## src/rtl/if_stage_if.sv

```systemverilog
// Bundle of the instruction-memory port and the decode-side handshake of the fetch stage.
interface if_stage_if #(
  parameter int WORD_WIDTH = 32
);
  logic                  instr_req_o;
  logic [WORD_WIDTH-1:0] instr_addr_o;
  logic                  instr_gnt_i;
  logic                  instr_rvalid_i;
  logic [WORD_WIDTH-1:0] instr_rdata_i;
  logic                  redirect_i;
  logic [WORD_WIDTH-1:0] redirect_pc_i;
  logic                  stall_i;
  logic                  instr_valid_o;
  logic [WORD_WIDTH-1:0] instruction_o;
  logic [WORD_WIDTH-1:0] pc_o;
  logic [WORD_WIDTH-1:0] pc_plus4_o;

  modport master (
    output instr_req_o, instr_addr_o, instr_valid_o, instruction_o, pc_o, pc_plus4_o,
    input  instr_gnt_i, instr_rvalid_i, instr_rdata_i, redirect_i, redirect_pc_i, stall_i
  );

  modport slave (
    input  instr_req_o, instr_addr_o, instr_valid_o, instruction_o, pc_o, pc_plus4_o,
    output instr_gnt_i, instr_rvalid_i, instr_rdata_i, redirect_i, redirect_pc_i, stall_i
  );
endinterface

```

## src/rtl/if_stage.sv

```systemverilog
// Instruction fetch stage: PC generation, req/gnt/rvalid fetch port, prefetch FIFO with
// first-word-fall-through to decode, and redirect flushing of buffered and in-flight words.
module if_stage #(
  parameter int                     WORD_WIDTH = 32,
  parameter logic [WORD_WIDTH-1:0]  BOOT_ADDR  = '0,
  parameter int                     FIFO_DEPTH = 2
) (
  input logic       clk,
  input logic       rst,
  if_stage_if.master bus
);
  localparam int PW = $clog2(FIFO_DEPTH);
  localparam int CW = PW + 1;
  localparam logic [WORD_WIDTH-1:0] NOP = WORD_WIDTH'(32'h0000_0013);

  logic [WORD_WIDTH-1:0] fetch_addr;
  logic [WORD_WIDTH-1:0] pend_addr;
  logic                  req_pending;
  logic                  pending_stale;

  logic [WORD_WIDTH-1:0] fifo_instr [FIFO_DEPTH];
  logic [WORD_WIDTH-1:0] fifo_pc    [FIFO_DEPTH];
  logic [PW-1:0]         rd_ptr, wr_ptr;
  logic [CW-1:0]         count;

  logic [WORD_WIDTH-1:0] flight_pc  [FIFO_DEPTH];
  logic [PW-1:0]         flight_rd, flight_wr;
  logic [CW-1:0]         outstanding;
  logic [CW-1:0]         discard;

  logic                  valid, pop, push, drop, issue_ok, req, gnt_fire, rvalid;
  logic [CW:0]           occupancy;
  logic [CW-1:0]         outstanding_next;
  logic [WORD_WIDTH-1:0] req_addr;

  // Issue while stored + in-flight fetches (less this cycle's pop) leave room in the FIFO;
  // an ungranted request stays on the bus regardless so it is never retracted.
  always_comb begin
    valid            = (count != '0) && !rst;
    pop              = valid && !bus.stall_i && !bus.redirect_i;
    occupancy        = {1'b0, count} + {1'b0, outstanding};
    issue_ok         = occupancy < ((CW+1)'(FIFO_DEPTH) + {{CW{1'b0}}, pop});
    req              = !rst && (req_pending || issue_ok);
    req_addr         = req_pending ? pend_addr : fetch_addr;
    gnt_fire         = req && bus.instr_gnt_i;
    rvalid           = bus.instr_rvalid_i;
    drop             = bus.redirect_i || (discard != '0);
    push             = rvalid && !drop;
    outstanding_next = outstanding + CW'(gnt_fire) - CW'(rvalid);
  end

  assign bus.instr_req_o   = req;
  assign bus.instr_addr_o  = req_addr;
  assign bus.instr_valid_o = valid;
  assign bus.instruction_o = valid ? fifo_instr[rd_ptr] : NOP;
  assign bus.pc_o          = valid ? fifo_pc[rd_ptr] : '0;
  assign bus.pc_plus4_o    = valid ? fifo_pc[rd_ptr] + WORD_WIDTH'(4) : '0;

  // A redirect overrides pop, push and the post-grant address increment; words already
  // granted at that point are counted into discard and dropped as they return.
  always_ff @(posedge clk) begin
    if (rst) begin
      fetch_addr    <= BOOT_ADDR;
      pend_addr     <= '0;
      req_pending   <= 1'b0;
      pending_stale <= 1'b0;
      rd_ptr        <= '0;
      wr_ptr        <= '0;
      count         <= '0;
      flight_rd     <= '0;
      flight_wr     <= '0;
      outstanding   <= '0;
      discard       <= '0;
    end else begin
      outstanding <= outstanding_next;
      req_pending <= req && !bus.instr_gnt_i;
      if (req && !bus.instr_gnt_i) pend_addr <= req_addr;
      if (gnt_fire) begin
        flight_pc[flight_wr] <= req_addr;
        flight_wr            <= flight_wr + PW'(1);
      end
      if (rvalid) flight_rd <= flight_rd + PW'(1);

      if (bus.redirect_i) begin
        fetch_addr    <= {bus.redirect_pc_i[WORD_WIDTH-1:2], 2'b00};
        rd_ptr        <= '0;
        wr_ptr        <= '0;
        count         <= '0;
        discard       <= outstanding_next;
        pending_stale <= req && !bus.instr_gnt_i;
      end else begin
        if (gnt_fire && !pending_stale) fetch_addr <= fetch_addr + WORD_WIDTH'(4);
        if (gnt_fire) pending_stale <= 1'b0;
        discard <= discard - CW'(rvalid && (discard != '0)) + CW'(gnt_fire && pending_stale);
        if (push) begin
          fifo_instr[wr_ptr] <= bus.instr_rdata_i;
          fifo_pc[wr_ptr]    <= flight_pc[flight_rd];
          wr_ptr             <= wr_ptr + PW'(1);
        end
        if (pop) rd_ptr <= rd_ptr + PW'(1);
        count <= count + CW'(push) - CW'(pop);
      end
    end
  end
endmodule
```

## src/flat_wrapper.sv

```systemverilog
// flat-port wrapper written by rule: the top's interface ports become plain ports
module if_stage_flat 
#(
  parameter int                     WORD_WIDTH = 32,
  parameter logic [WORD_WIDTH-1:0]  BOOT_ADDR  = '0,
  parameter int                     FIFO_DEPTH = 2
)
  (clk, rst, bus_instr_req_o, bus_instr_addr_o, bus_instr_valid_o, bus_instruction_o, bus_pc_o, bus_pc_plus4_o, bus_instr_gnt_i, bus_instr_rvalid_i, bus_instr_rdata_i, bus_redirect_i, bus_redirect_pc_i, bus_stall_i);
  if_stage_if #(.WORD_WIDTH(WORD_WIDTH)) bus_i ();
  input logic clk;
  input logic rst;
  output wire logic [$bits(bus_i.instr_req_o)-1:0] bus_instr_req_o;
  output wire logic [$bits(bus_i.instr_addr_o)-1:0] bus_instr_addr_o;
  output wire logic [$bits(bus_i.instr_valid_o)-1:0] bus_instr_valid_o;
  output wire logic [$bits(bus_i.instruction_o)-1:0] bus_instruction_o;
  output wire logic [$bits(bus_i.pc_o)-1:0] bus_pc_o;
  output wire logic [$bits(bus_i.pc_plus4_o)-1:0] bus_pc_plus4_o;
  input wire logic [$bits(bus_i.instr_gnt_i)-1:0] bus_instr_gnt_i;
  input wire logic [$bits(bus_i.instr_rvalid_i)-1:0] bus_instr_rvalid_i;
  input wire logic [$bits(bus_i.instr_rdata_i)-1:0] bus_instr_rdata_i;
  input wire logic [$bits(bus_i.redirect_i)-1:0] bus_redirect_i;
  input wire logic [$bits(bus_i.redirect_pc_i)-1:0] bus_redirect_pc_i;
  input wire logic [$bits(bus_i.stall_i)-1:0] bus_stall_i;
  assign bus_instr_req_o = bus_i.instr_req_o;
  assign bus_instr_addr_o = bus_i.instr_addr_o;
  assign bus_instr_valid_o = bus_i.instr_valid_o;
  assign bus_instruction_o = bus_i.instruction_o;
  assign bus_pc_o = bus_i.pc_o;
  assign bus_pc_plus4_o = bus_i.pc_plus4_o;
  assign bus_i.instr_gnt_i = bus_instr_gnt_i;
  assign bus_i.instr_rvalid_i = bus_instr_rvalid_i;
  assign bus_i.instr_rdata_i = bus_instr_rdata_i;
  assign bus_i.redirect_i = bus_redirect_i;
  assign bus_i.redirect_pc_i = bus_redirect_pc_i;
  assign bus_i.stall_i = bus_stall_i;
  if_stage #(.WORD_WIDTH(WORD_WIDTH), .BOOT_ADDR(BOOT_ADDR), .FIFO_DEPTH(FIFO_DEPTH)) u_core (.clk(clk), .rst(rst), .bus(bus_i));
endmodule
```

## config.mk

```make
export PLATFORM = ihp-sg13g2
export DESIGN_NAME = if_stage_flat
export DESIGN_NICKNAME = d
export VERILOG_FILES = /design/src/rtl/if_stage_if.sv /design/src/rtl/if_stage.sv /design/src/flat_wrapper.sv
export SDC_FILE = /design/constraint.sdc
export NUM_CORES = 1
export LEC_CHECK = 0
export ABC_CLOCK_PERIOD_IN_PS = 1600
export BUFFER_PORTS_ARGS = -buffer_cell sg13g2_buf_2
export CAP_MARGIN = 20
export CORE_MARGIN = 20
export CORE_UTILIZATION = 58
export CTS_CLUSTER_SIZE = 5
export DETAILED_ROUTE_END_ITERATION = 8
export PLACE_DENSITY = 0.8
export SYNTH_ARGS = -nofsm -noshare
export SYNTH_HDL_FRONTEND = slang
export SYNTH_SLANG_ARGS = --single-unit
```

## constraint.sdc

```tcl
create_clock -name clk -period 1.6 [get_ports clk]
set_input_delay 0.16 -clock clk [delete_from_list [all_inputs] [get_ports clk]]
set_output_delay 0.16 -clock clk [all_outputs]
set_load 0.01 [all_outputs]
```

==> flow_summary.json, run 1 <==
{
  "drt_iter0_drc": 701,
  "root_buffer": "buf_8",
  "synthToLayoutAreaGrowth_pct": 31.3,
  "layout_commonest_cell": "tiehi",
  "syn_inst": 1487,
  "hold_viol": 0,
  "synthTopCellsByArea": "dfrbpq_1 (52%), a21oi_1 (6.4%), o21ai_1 (6.1%)",
  "total_power_mw": 21.6,
  "globalRouteOverflowTotal": 0,
  "hp-class": "input pin to flop",
  "power_density_nw_per_um2": 656,
  "ys_seq_elements": 268,
  "io_pins": 200,
  "yosysUniqueCellTypes": 39,
  "htreeDepth": 3,
  "setup_ws_ns": -0.369,
  "drt-metal2-wl_mm": 27.2,
  "place.gp.congestion": 0.557,
  "ir_drop_mv": 16.7,
  "tightestPinTransition_ns": 0.289,
  "dr_wl_metal3_mm": 22.7,
  "synth_top_area_share_pct": 52.3,
  "grt_pass1_wl_mm": 79.1,
  "num_rows": 54,
  "die_w_um": 248,
  "dr_total_vias": 11900,
  "io_buffers": 197,
  "place_area_um2": 29100,
  "final_util_pct": 77.7,
  "synth_ff_type": "dfrbpq_1",
  "cp_max_fo": 7,
  "drv_fanout": 0,
  "start_kind": "flop",
  "insertion_delay_ns": 0.33,
  "start_util_pct": 59.2,
  "yosys.area_share.simple_pct": 19.5,
  "die_h_um": 248,
  "period_needed_ns": 1.97,
  "status": "finished with violations",
  "drv_cap": 0,
  "timing.final.crit_share_pct": 123,
  "synth_compound_area_share_pct": 13.3,
  "antenna_found_initial": 0,
  "viasPerCell": 5.57,
  "relSlewSlack_pct": 88.5,
  "tap-cell-count": 0,
  "synth_xor_area_share_pct": 2.60,
  "cp_data_arrival_time_ns": 1.81,
  "wl_metal4_mm": 1.71,
  "diodes": 0,
  "coreArea_um2": 42400,
  "ys_warn_count": 1,
  "fmax_mhz": 508,
  "hpwl_mm": 39.0,
  "yosysSeqAreaShare_pct": 52.3,
  "cts.reportedPaths.clkPinSlew_ns": 0.02,
  "maxSlewViolCount": 0,
  "grt_max_degree": 9,
  "drive_gt1_share_pct": 19.6,
  "fin_worst_skew_ns": 0.00978,
  "drcViolationCount": 0,
  "cts_tree": "built",
  "p_leak_nw": 863,
  "cts_sinks": 268,
  "synth_comb_area_leader": "simple AND/OR/NAND/NOR gates",
  "grtUsageTotal_pct": 10.7,
  "nets": 2205,
  "synth_area_per_cell_um2": 16.9,
  "firstDrtPassIters": 5,
  "ant_nets": 0,
  "mostFrequentLayoutCells": "tiehi (268), dfrbpq_1 (264), buf_2 (240)",
  "synth_area_leader_cell": "dfrbpq_1",
  "rsz0062_at_grt": "yes",
  "required_ns": 1.44,
  "cts_buffers": 63,
  "setup_viol": 26,
  "violations": "setup timing",
  "syn_area_um2": 25100,
  "drt_wl_total_mm": 51.6,
  "final_area_um2": 33000,
  "cp-end-kind": "output pin",
  "muxShareOfSynthArea_pct": 5.93,
  "critPathKind": "flop to output pin",
  "fp.dieArea_um2": 61500,
  "max-clock-path-buffers": 3,
  "first_global_vias": 12000,
  "routedWlPerCell_um": 24.1,
  "fill_cells": 1669
}
==> synthesized netlist by cell type (all sizes together) (5+ instances only) <==
master,number
a21o,10
a21oi,179
and2,65
and3,7
buf,123
dfrbpq,268
inv,48
mux2,82
nand2,132
nand2b,17
nand3,58
nand3b,5
nand4,15
nor2,125
nor2b,81
nor3,27
nor4,17
o21ai,169
xnor2,26
xor2,19
==> flip-flops by register name, summed over array words and instances, names as in the netlist, named ones only <==
signal,count
u_core.flight_rd,1
u_core.pend_addr,32
u_core.flight_pc,64
u_core.discard,2
u_core.req_pending,1
u_core.fetch_addr,30
u_core.fifo_instr,64
u_core.count,2
u_core.flight_wr,1
u_core.rd_ptr,1
u_core.fifo_pc,64
u_core.wr_ptr,1
u_core.pending_stale,1
u_core.outstanding,2
==> repair_timing <==
item,4_1_cts,5_1_grt
gates resized for setup,58,69
setup endpoints to repair,94,99
endpoints found under the hold margin,3,6
hold buffers,3,6
pin swaps,20,19
setup buffers,27,17
==> cells by family after synthesis <==
| logic type | count (synthesis) |
|---|---|
| AND/OR/NAND/NOR | 558 |
| XOR/XNOR | 45 |
| multiplexers | 82 |
| flip-flops | 268 |
| AO/OA/AOI/OAI | 362 |
| buffers and inverters | 171 |
| other | 1 |
==> area by class of cell <==
cell class,count,area [um^2],share of cell area [%]
Clock inverter,1,7.26,0.0220
Inverter,48,274,0.831
Tie cell,268,1950,5.90
Sequential cell,268,13100,39.8
Timing Repair Buffer,439,4270,12.9
Multi-Input combinational cell,1047,10600,32.1
Clock buffer,65,2750,8.35
==> per-stage QoR <==
step                setup slack [ns]  hold slack, ns  std cells  setup TNS [ns]
floorplan                      0.239           0.255       1754               0
global placement              0.0196           0.265       2021               0
detailed placement           -0.0227           0.267       2021         -0.0428
CTS                           -0.275        0.000909       2117           -5.46
global route                  -0.469         0.00180       2136           -9.60
finish                        -0.369          0.0255       2136           -6.93
==> worst max-delay path, cell delays in order, from the launching register on <==
cell and delay, ns:
dfrbpq_2 0.22, buf_8 0.10, buf_1 0.09, buf_8 0.09, nand2b_1 0.10, nand2_1 0.09
nand3_1 0.14, buf_8 0.13, nor2_2 0.08, buf_1 0.10, nand2_2 0.05, mux2_1 0.17
buf_2 0.10
==> metal layers <==
metal   GRT usage (%)  vias up  share of wire [%]
Metal5              0        -                  0
Metal2           26.5     5317                 53
Metal1              -     6284                  -
Metal3           16.9      304                 44
Metal4          0.234        0                3.3
==> path summary, 6_finish.rpt <==
| check | slack [ns] | end | start | depth (start not counted) |
|---|---|---|---|---|
| worst max-delay path | -0.37 | bus_pc_plus4_o[22] | flop | 12 |
| worst min register to register | 0.27 | u_core.pend_addr[1] | u_core.pend_addr[1] | 1 |
| worst min-delay path | 0.03 | u_core.fetch_addr[9] | bus_redirect_pc_i[9] | 3 |
| worst max register to register | 0.13 | u_core.fetch_addr[30] | u_core.fetch_addr[10] | 7 |
==> where the power goes <==
group          switching (mW)  internal, mW  total [mW]
combinational            1.40          1.23        2.63
clock                    2.30          5.45        7.75
sequential              0.516          10.7        11.2
(Power assumes the default switching activity.)
==> run 2: changes to the inputs <==
--- a/config.mk
+++ b/config.mk
@@ -12,6 +12,7 @@
 export CORE_UTILIZATION = 58
 export CTS_CLUSTER_SIZE = 5
 export DETAILED_ROUTE_END_ITERATION = 8
+export MAX_ROUTING_LAYER = Metal4
 export PLACE_DENSITY = 0.8
 export SYNTH_ARGS = -nofsm -noshare
 export SYNTH_HDL_FRONTEND = slang
==> flow_summary.json, run 2 (synthesized netlist as in run 1, its figures left out) <==
{
  "firstDrtPassIters": 5,
  "cts_sinks": 268,
  "synthToLayoutAreaGrowth_pct": 31.3,
  "power_density_nw_per_um2": 655,
  "place_area_um2": 29100,
  "fp.dieArea_um2": 61500,
  "violations": "setup timing",
  "required_ns": 1.44,
  "r2r_cells": 7,
  "place.gp.congestion": 0.694,
  "hold_path_depth": 3,
  "total_power_mw": 21.6,
  "coreArea_um2": 42400,
  "htreeDepth": 3,
  "setup_viol": 26,
  "cp_max_fo": 8,
  "mostFrequentLayoutCells": "tiehi (268), dfrbpq_1 (264), buf_2 (240)",
  "rsz0062_at_grt": "yes",
  "grtUsageTotal_pct": 14.8,
  "period_needed_ns": 1.94,
  "cts.reportedPaths.clkPinSlew_ns": 0.02,
  "io_buffers": 197,
  "final_area_um2": 33000,
  "antenna_found_initial": 0,
  "multi_input_area_um2": 10600,
  "nets": 2205,
  "setup_ws_ns": -0.343,
  "ir_drop_mv": 16.7,
  "first_global_vias": 12000,
  "hold_viol": 0,
  "reg2reg_setup_slack_ns": 0.12,
  "hold_start": "bus_redirect_pc_i[9]",
  "final_util_pct": 77.7,
  "tap-cell-count": 0,
  "tns_ns": -6.56,
  "max-clock-path-buffers": 3,
  "critPathKind": "flop to output pin",
  "die_w_um": 248,
  "whs_endpoint": "u_core.fetch_addr[9]",
  "drive_gt1_share_pct": 19.6,
  "start_util_pct": 59.2,
  "io_pins": 200,
  "cts_buffers": 63,
  "die_h_um": 248,
  "root_buffer": "buf_8",
  "rr_endpoint": "u_core.fetch_addr[30]",
  "reg_top3": "u_core.fifo_instr (64), u_core.fifo_pc (64), u_core.flight_pc (64)",
  "routedWlPerCell_um": 24.1,
  "start_kind": "flop",
  "relSlewSlack_pct": 88.9,
  "drcViolationCount": 0,
  "fmax_mhz": 515,
  "drv_fanout": 0,
  "viasPerCell": 5.59,
  "insertion_delay_ns": 0.33,
  "drt_wl_total_mm": 51.6,
  "diodes": 0,
  "hp-class": "input pin to flop",
  "fin_worst_skew_ns": 0.00928,
  "maxSlewViolCount": 0,
  "cp-end-kind": "output pin",
  "p_leak_nw": 863,
  "num_rows": 54,
  "drt_iter0_drc": 649,
  "final-seq-area_um2": 13100,
  "dr_total_vias": 11900,
  "hpwl_mm": 39.0,
  "rr_startpoint": "u_core.fetch_addr[10]",
  "grt_pass1_wl_mm": 79.5,
  "status": "finished with violations",
  "cp_data_arrival_time_ns": 1.78,
  "globalRouteOverflowTotal": 0,
  "drv_cap": 0,
  "timing.final.crit_share_pct": 121,
  "cts_tree": "built",
  "layout_commonest_cell": "tiehi",
  "tightestPinTransition_ns": 0.278,
  "ant_nets": 0,
  "fill_cells": 1669,
  "grt_max_degree": 9
}
[run 2: metrics by stage]
| step | cells | setup slack [ns] | hold slack [ns] |
|---|---|---|---|
| 6_report | 2136 | -0.343 | 0.0257 |
| 5_1_grt | 2136 | -0.469 | 0.00180 |
| 4_1_cts | 2117 | -0.275 | 0.000909 |
| 3_5_place_dp | 2021 | -0.0227 | 0.267 |
| 3_3_place_gp | 2021 | 0.0196 | 0.265 |
| 2_1_floorplan | 1754 | 0.239 | 0.255 |
[run 2: worst max-delay path by stage]
| stage | end | from | depth (start not counted) | slack [ns] |
|---|---|---|---|---|
| 6_report | bus_pc_plus4_o[28] | flop | 11 | -0.34 |
| 5_1_grt | bus_pc_plus4_o[28] | flop | 10 | -0.47 |
| 4_1_cts | bus_pc_plus4_o[26] | flop | 10 | -0.28 |
| 3_5_place_dp | bus_pc_plus4_o[26] | flop | 9 | -0.02 |
| 3_3_place_gp | bus_pc_plus4_o[26] | flop | 9 | 0.02 |
| 2_1_floorplan | u_core.fetch_addr[30] | u_core.fetch_addr[9] | 7 | 0.24 |
[run 2: layer usage]
metal | share of wire (%) | GRT usage [%] | vias to the layer above | routed length, um
Metal4 | 3.4 | 0.234 | 0 | 1770
Metal3 | 44 | 16.9 | 317 | 22700
Metal5 | 0 | - | - | 0
Metal1 | - | - | 6277 | -
Metal2 | 53 | 26.6 | 5337 | 27100
[run 2: area by class of cell]
cell class / instances / area share [%]
Sequential cell: 268 / 39.8
Multi-Input combinational cell: 1047 / 32.1
Timing Repair Buffer: 439 / 12.9
Clock buffer: 65 / 8.35
Tie cell: 268 / 5.90
Inverter: 48 / 0.831
Clock inverter: 1 / 0.0220
[run 2: power breakdown]
part | internal [mW] | switching [mW] | total [mW]
registers | 10.7 | 0.513 | 11.2
logic | 1.23 | 1.40 | 2.63
clock network | 5.45 | 2.29 | 7.74
[run 2: what timing repair did]
action / CTS / global route
cloned: 0 / 0
hold endpoints to repair: 3 / 6
hold buffers: 3 / 6
setup buffers: 27 / 17
gates resized for setup: 58 / 69
setup endpoints to repair: 94 / 99
pin swaps: 20 / 19
[run 2: critical path: stages (launching register included)]
cell and delay (ns):
dfrbpq_2 0.23, buf_8 0.11, buf_8 0.07, nand4_1 0.13, o21ai_1 0.08, nand4_1 0.12
buf_4 0.15, buf_1 0.09, nor3_2 0.17, and3_1 0.17, nor3_2 0.05, buf_2 0.09
==> run 3: changes to the inputs <==
--- a/config.mk
+++ b/config.mk
@@ -12,8 +12,8 @@
 export CORE_UTILIZATION = 58
 export CTS_CLUSTER_SIZE = 5
 export DETAILED_ROUTE_END_ITERATION = 8
-export MAX_ROUTING_LAYER = Metal4
 export PLACE_DENSITY = 0.8
+export SETUP_SLACK_MARGIN = 0.1
 export SYNTH_ARGS = -nofsm -noshare
 export SYNTH_HDL_FRONTEND = slang
 export SYNTH_SLANG_ARGS = --single-unit
==> flow_summary.json, run 3 (synthesized netlist as in run 1, its figures left out) <==
{
  "status": "finished with violations",
  "violations": "setup timing",
  "cts_tree": "built",
  "io_pins": 200,
  "dr_total_vias": 12200,
  "synthToLayoutAreaGrowth_pct": 33.0,
  "critPathSlowestCell": "dfrbpq_2",
  "io_buffers": 197,
  "insertion_delay_ns": 0.33,
  "coreArea_um2": 42400,
  "ir_drop_mv": 13.6,
  "maxSlewViolCount": 0,
  "rr_startpoint": "u_core.count[0]",
  "critPathKind": "flop to output pin",
  "num_rows": 54,
  "die_w_um": 248,
  "cts_buffers": 63,
  "fp.dieArea_um2": 61500,
  "hold_viol": 0,
  "cts_sinks": 268,
  "cts.reportedPaths.clkPinSlew_ns": 0.02,
  "cp_cell_sequence": "buf_8, buf_1, buf_2, nand4_1, o21ai_1, nand3_1, buf_8, buf_1, nor3_2, xnor2_1, and2_2, buf_8",
  "max-clock-path-buffers": 3,
  "drcViolationCount": 0,
  "cp_max_fo": 7,
  "nets": 2237,
  "cpMostUsedCell": "buf_8",
  "hpwl_mm": 39.0,
  "cp-end-kind": "output pin",
  "setup_ws_ns": -0.403,
  "worstSetupEndpoint": "bus_pc_plus4_o[21]",
  "firstDrtPassIters": 4,
  "whs_ns": 0.0259,
  "timing.final.crit_share_pct": 125,
  "grt_pass1_wl_mm": 79.3,
  "die_h_um": 248,
  "reg2reg_setup_slack_ns": 0.16,
  "p_leak_nw": 845,
  "tns_ns": -8.98,
  "start_kind": "flop",
  "r2r_cells": 9,
  "ant_nets": 0,
  "tap-cell-count": 0,
  "grt_max_degree": 9,
  "place.gp.congestion": 0.557,
  "relSlewSlack_pct": 89.6,
  "cp_data_arrival_time_ns": 1.84,
  "drt_wl_total_mm": 53.4,
  "tightestPinTransition_ns": 0.260,
  "routedWlPerCell_um": 24.6,
  "first_global_vias": 12000,
  "root_buffer": "buf_8",
  "max_stage_delay_ns": 0.23,
  "reg_top3": "u_core.fifo_instr (64), u_core.fifo_pc (64), u_core.flight_pc (64)",
  "layout_commonest_cell": "tiehi",
  "setup_viol": 28,
  "diodes": 0,
  "hp-class": "input pin to flop",
  "grtUsageTotal_pct": 10.7,
  "total_power_mw": 21.7,
  "fmax_mhz": 499,
  "required_ns": 1.44,
  "power_density_nw_per_um2": 651,
  "antenna_found_initial": 0,
  "period_needed_ns": 2.00,
  "drive_gt1_share_pct": 21.8,
  "rr_endpoint": "u_core.fetch_addr[12]",
  "globalRouteOverflowTotal": 0,
  "rsz0062_at_grt": "yes",
  "fin_worst_skew_ns": 0.0110,
  "start_util_pct": 59.2,
  "viasPerCell": 5.65,
  "mostFrequentLayoutCells": "tiehi (268), dfrbpq_1 (260), buf_2 (259)",
  "drt_iter0_drc": 689,
  "drv_cap": 0,
  "drv_fanout": 0,
  "htreeDepth": 3
}
run 3: cell count changes in the layout (fill, tap and decap cells not counted), moves of 5 or more:
cell	change
buf_2	+19
buf_8	-5
buf_4	+6
a21oi_1	-13
a21oi_2	+13
buf_1	+10
run 3: timing repair:
item,CTS,global route
setup buffers,27,45
hold buffers,3,6
pin swaps,21,31
resized for setup,82,100
endpoints found under the hold margin,3,6
setup endpoints to repair,128,174
run 3: how the worst min path moves through the flow:
stage | from | to | cells after the start
detailed placement | u_core.pend_addr[1] | u_core.pend_addr[1] | 1
global route | bus_instr_rdata_i[30] | u_core.fifo_instr[1][30] | 2
floorplan | u_core.pend_addr[0] | u_core.pend_addr[0] | 1
global placement | u_core.pend_addr[0] | u_core.pend_addr[0] | 1
finish | bus_redirect_pc_i[9] | u_core.fetch_addr[9] | 3
CTS | bus_redirect_pc_i[6] | u_core.fetch_addr[6] | 3
run 3: through the flow:
stage          util (%)  setup WS, ns  cells  cell area (um^2)
4_1_cts            76.5        -0.269   2117             32500
2_1_floorplan         -         0.239   1754             27000
5_1_grt            78.8        -0.559   2168             33400
6_report           78.8        -0.403   2168             33400
3_5_place_dp       68.6       -0.0227   2021             29100
3_3_place_gp       68.6        0.0196   2021             29100
run 3: worst max-delay path: cells and delay by family (launching register included):
kind | cells | cell delay, ns
xor gates and xnor gates | 1 | 0.11
AOI/OAI and AO/OA | 1 | 0.08
buffers and inverters | 6 | 0.58
DFF | 1 | 0.23
and+or+nand+nor | 4 | 0.50
run 3: layer usage:
metal,GRT usage (%),vias up,wire (um)
Metal4,0.256,0,2080
Metal1,-,6338,-
Metal3,16.9,382,23000
Metal2,26.6,5528,28300
Metal5,0,-,0
run 3: power by group:
part / switching, mW / internal [mW]
Sequential: 0.529 / 10.7
Combinational: 1.46 / 1.28
Clock: 2.30 / 5.45
Total: 4.29 / 17.5
run 3: final cells by class:
| cell class | count | area (um^2) |
|---|---|---|
| clock buffers | 65 | 2750 |
| inverters | 48 | 278 |
| fillers | 1628 | 9010 |
| flip-flops and latches | 268 | 13100 |
| multi-input cells | 1047 | 10700 |
| tie cells | 268 | 1950 |
| repair buffers | 471 | 4570 |
| clock inverters | 1 | 7.26 |
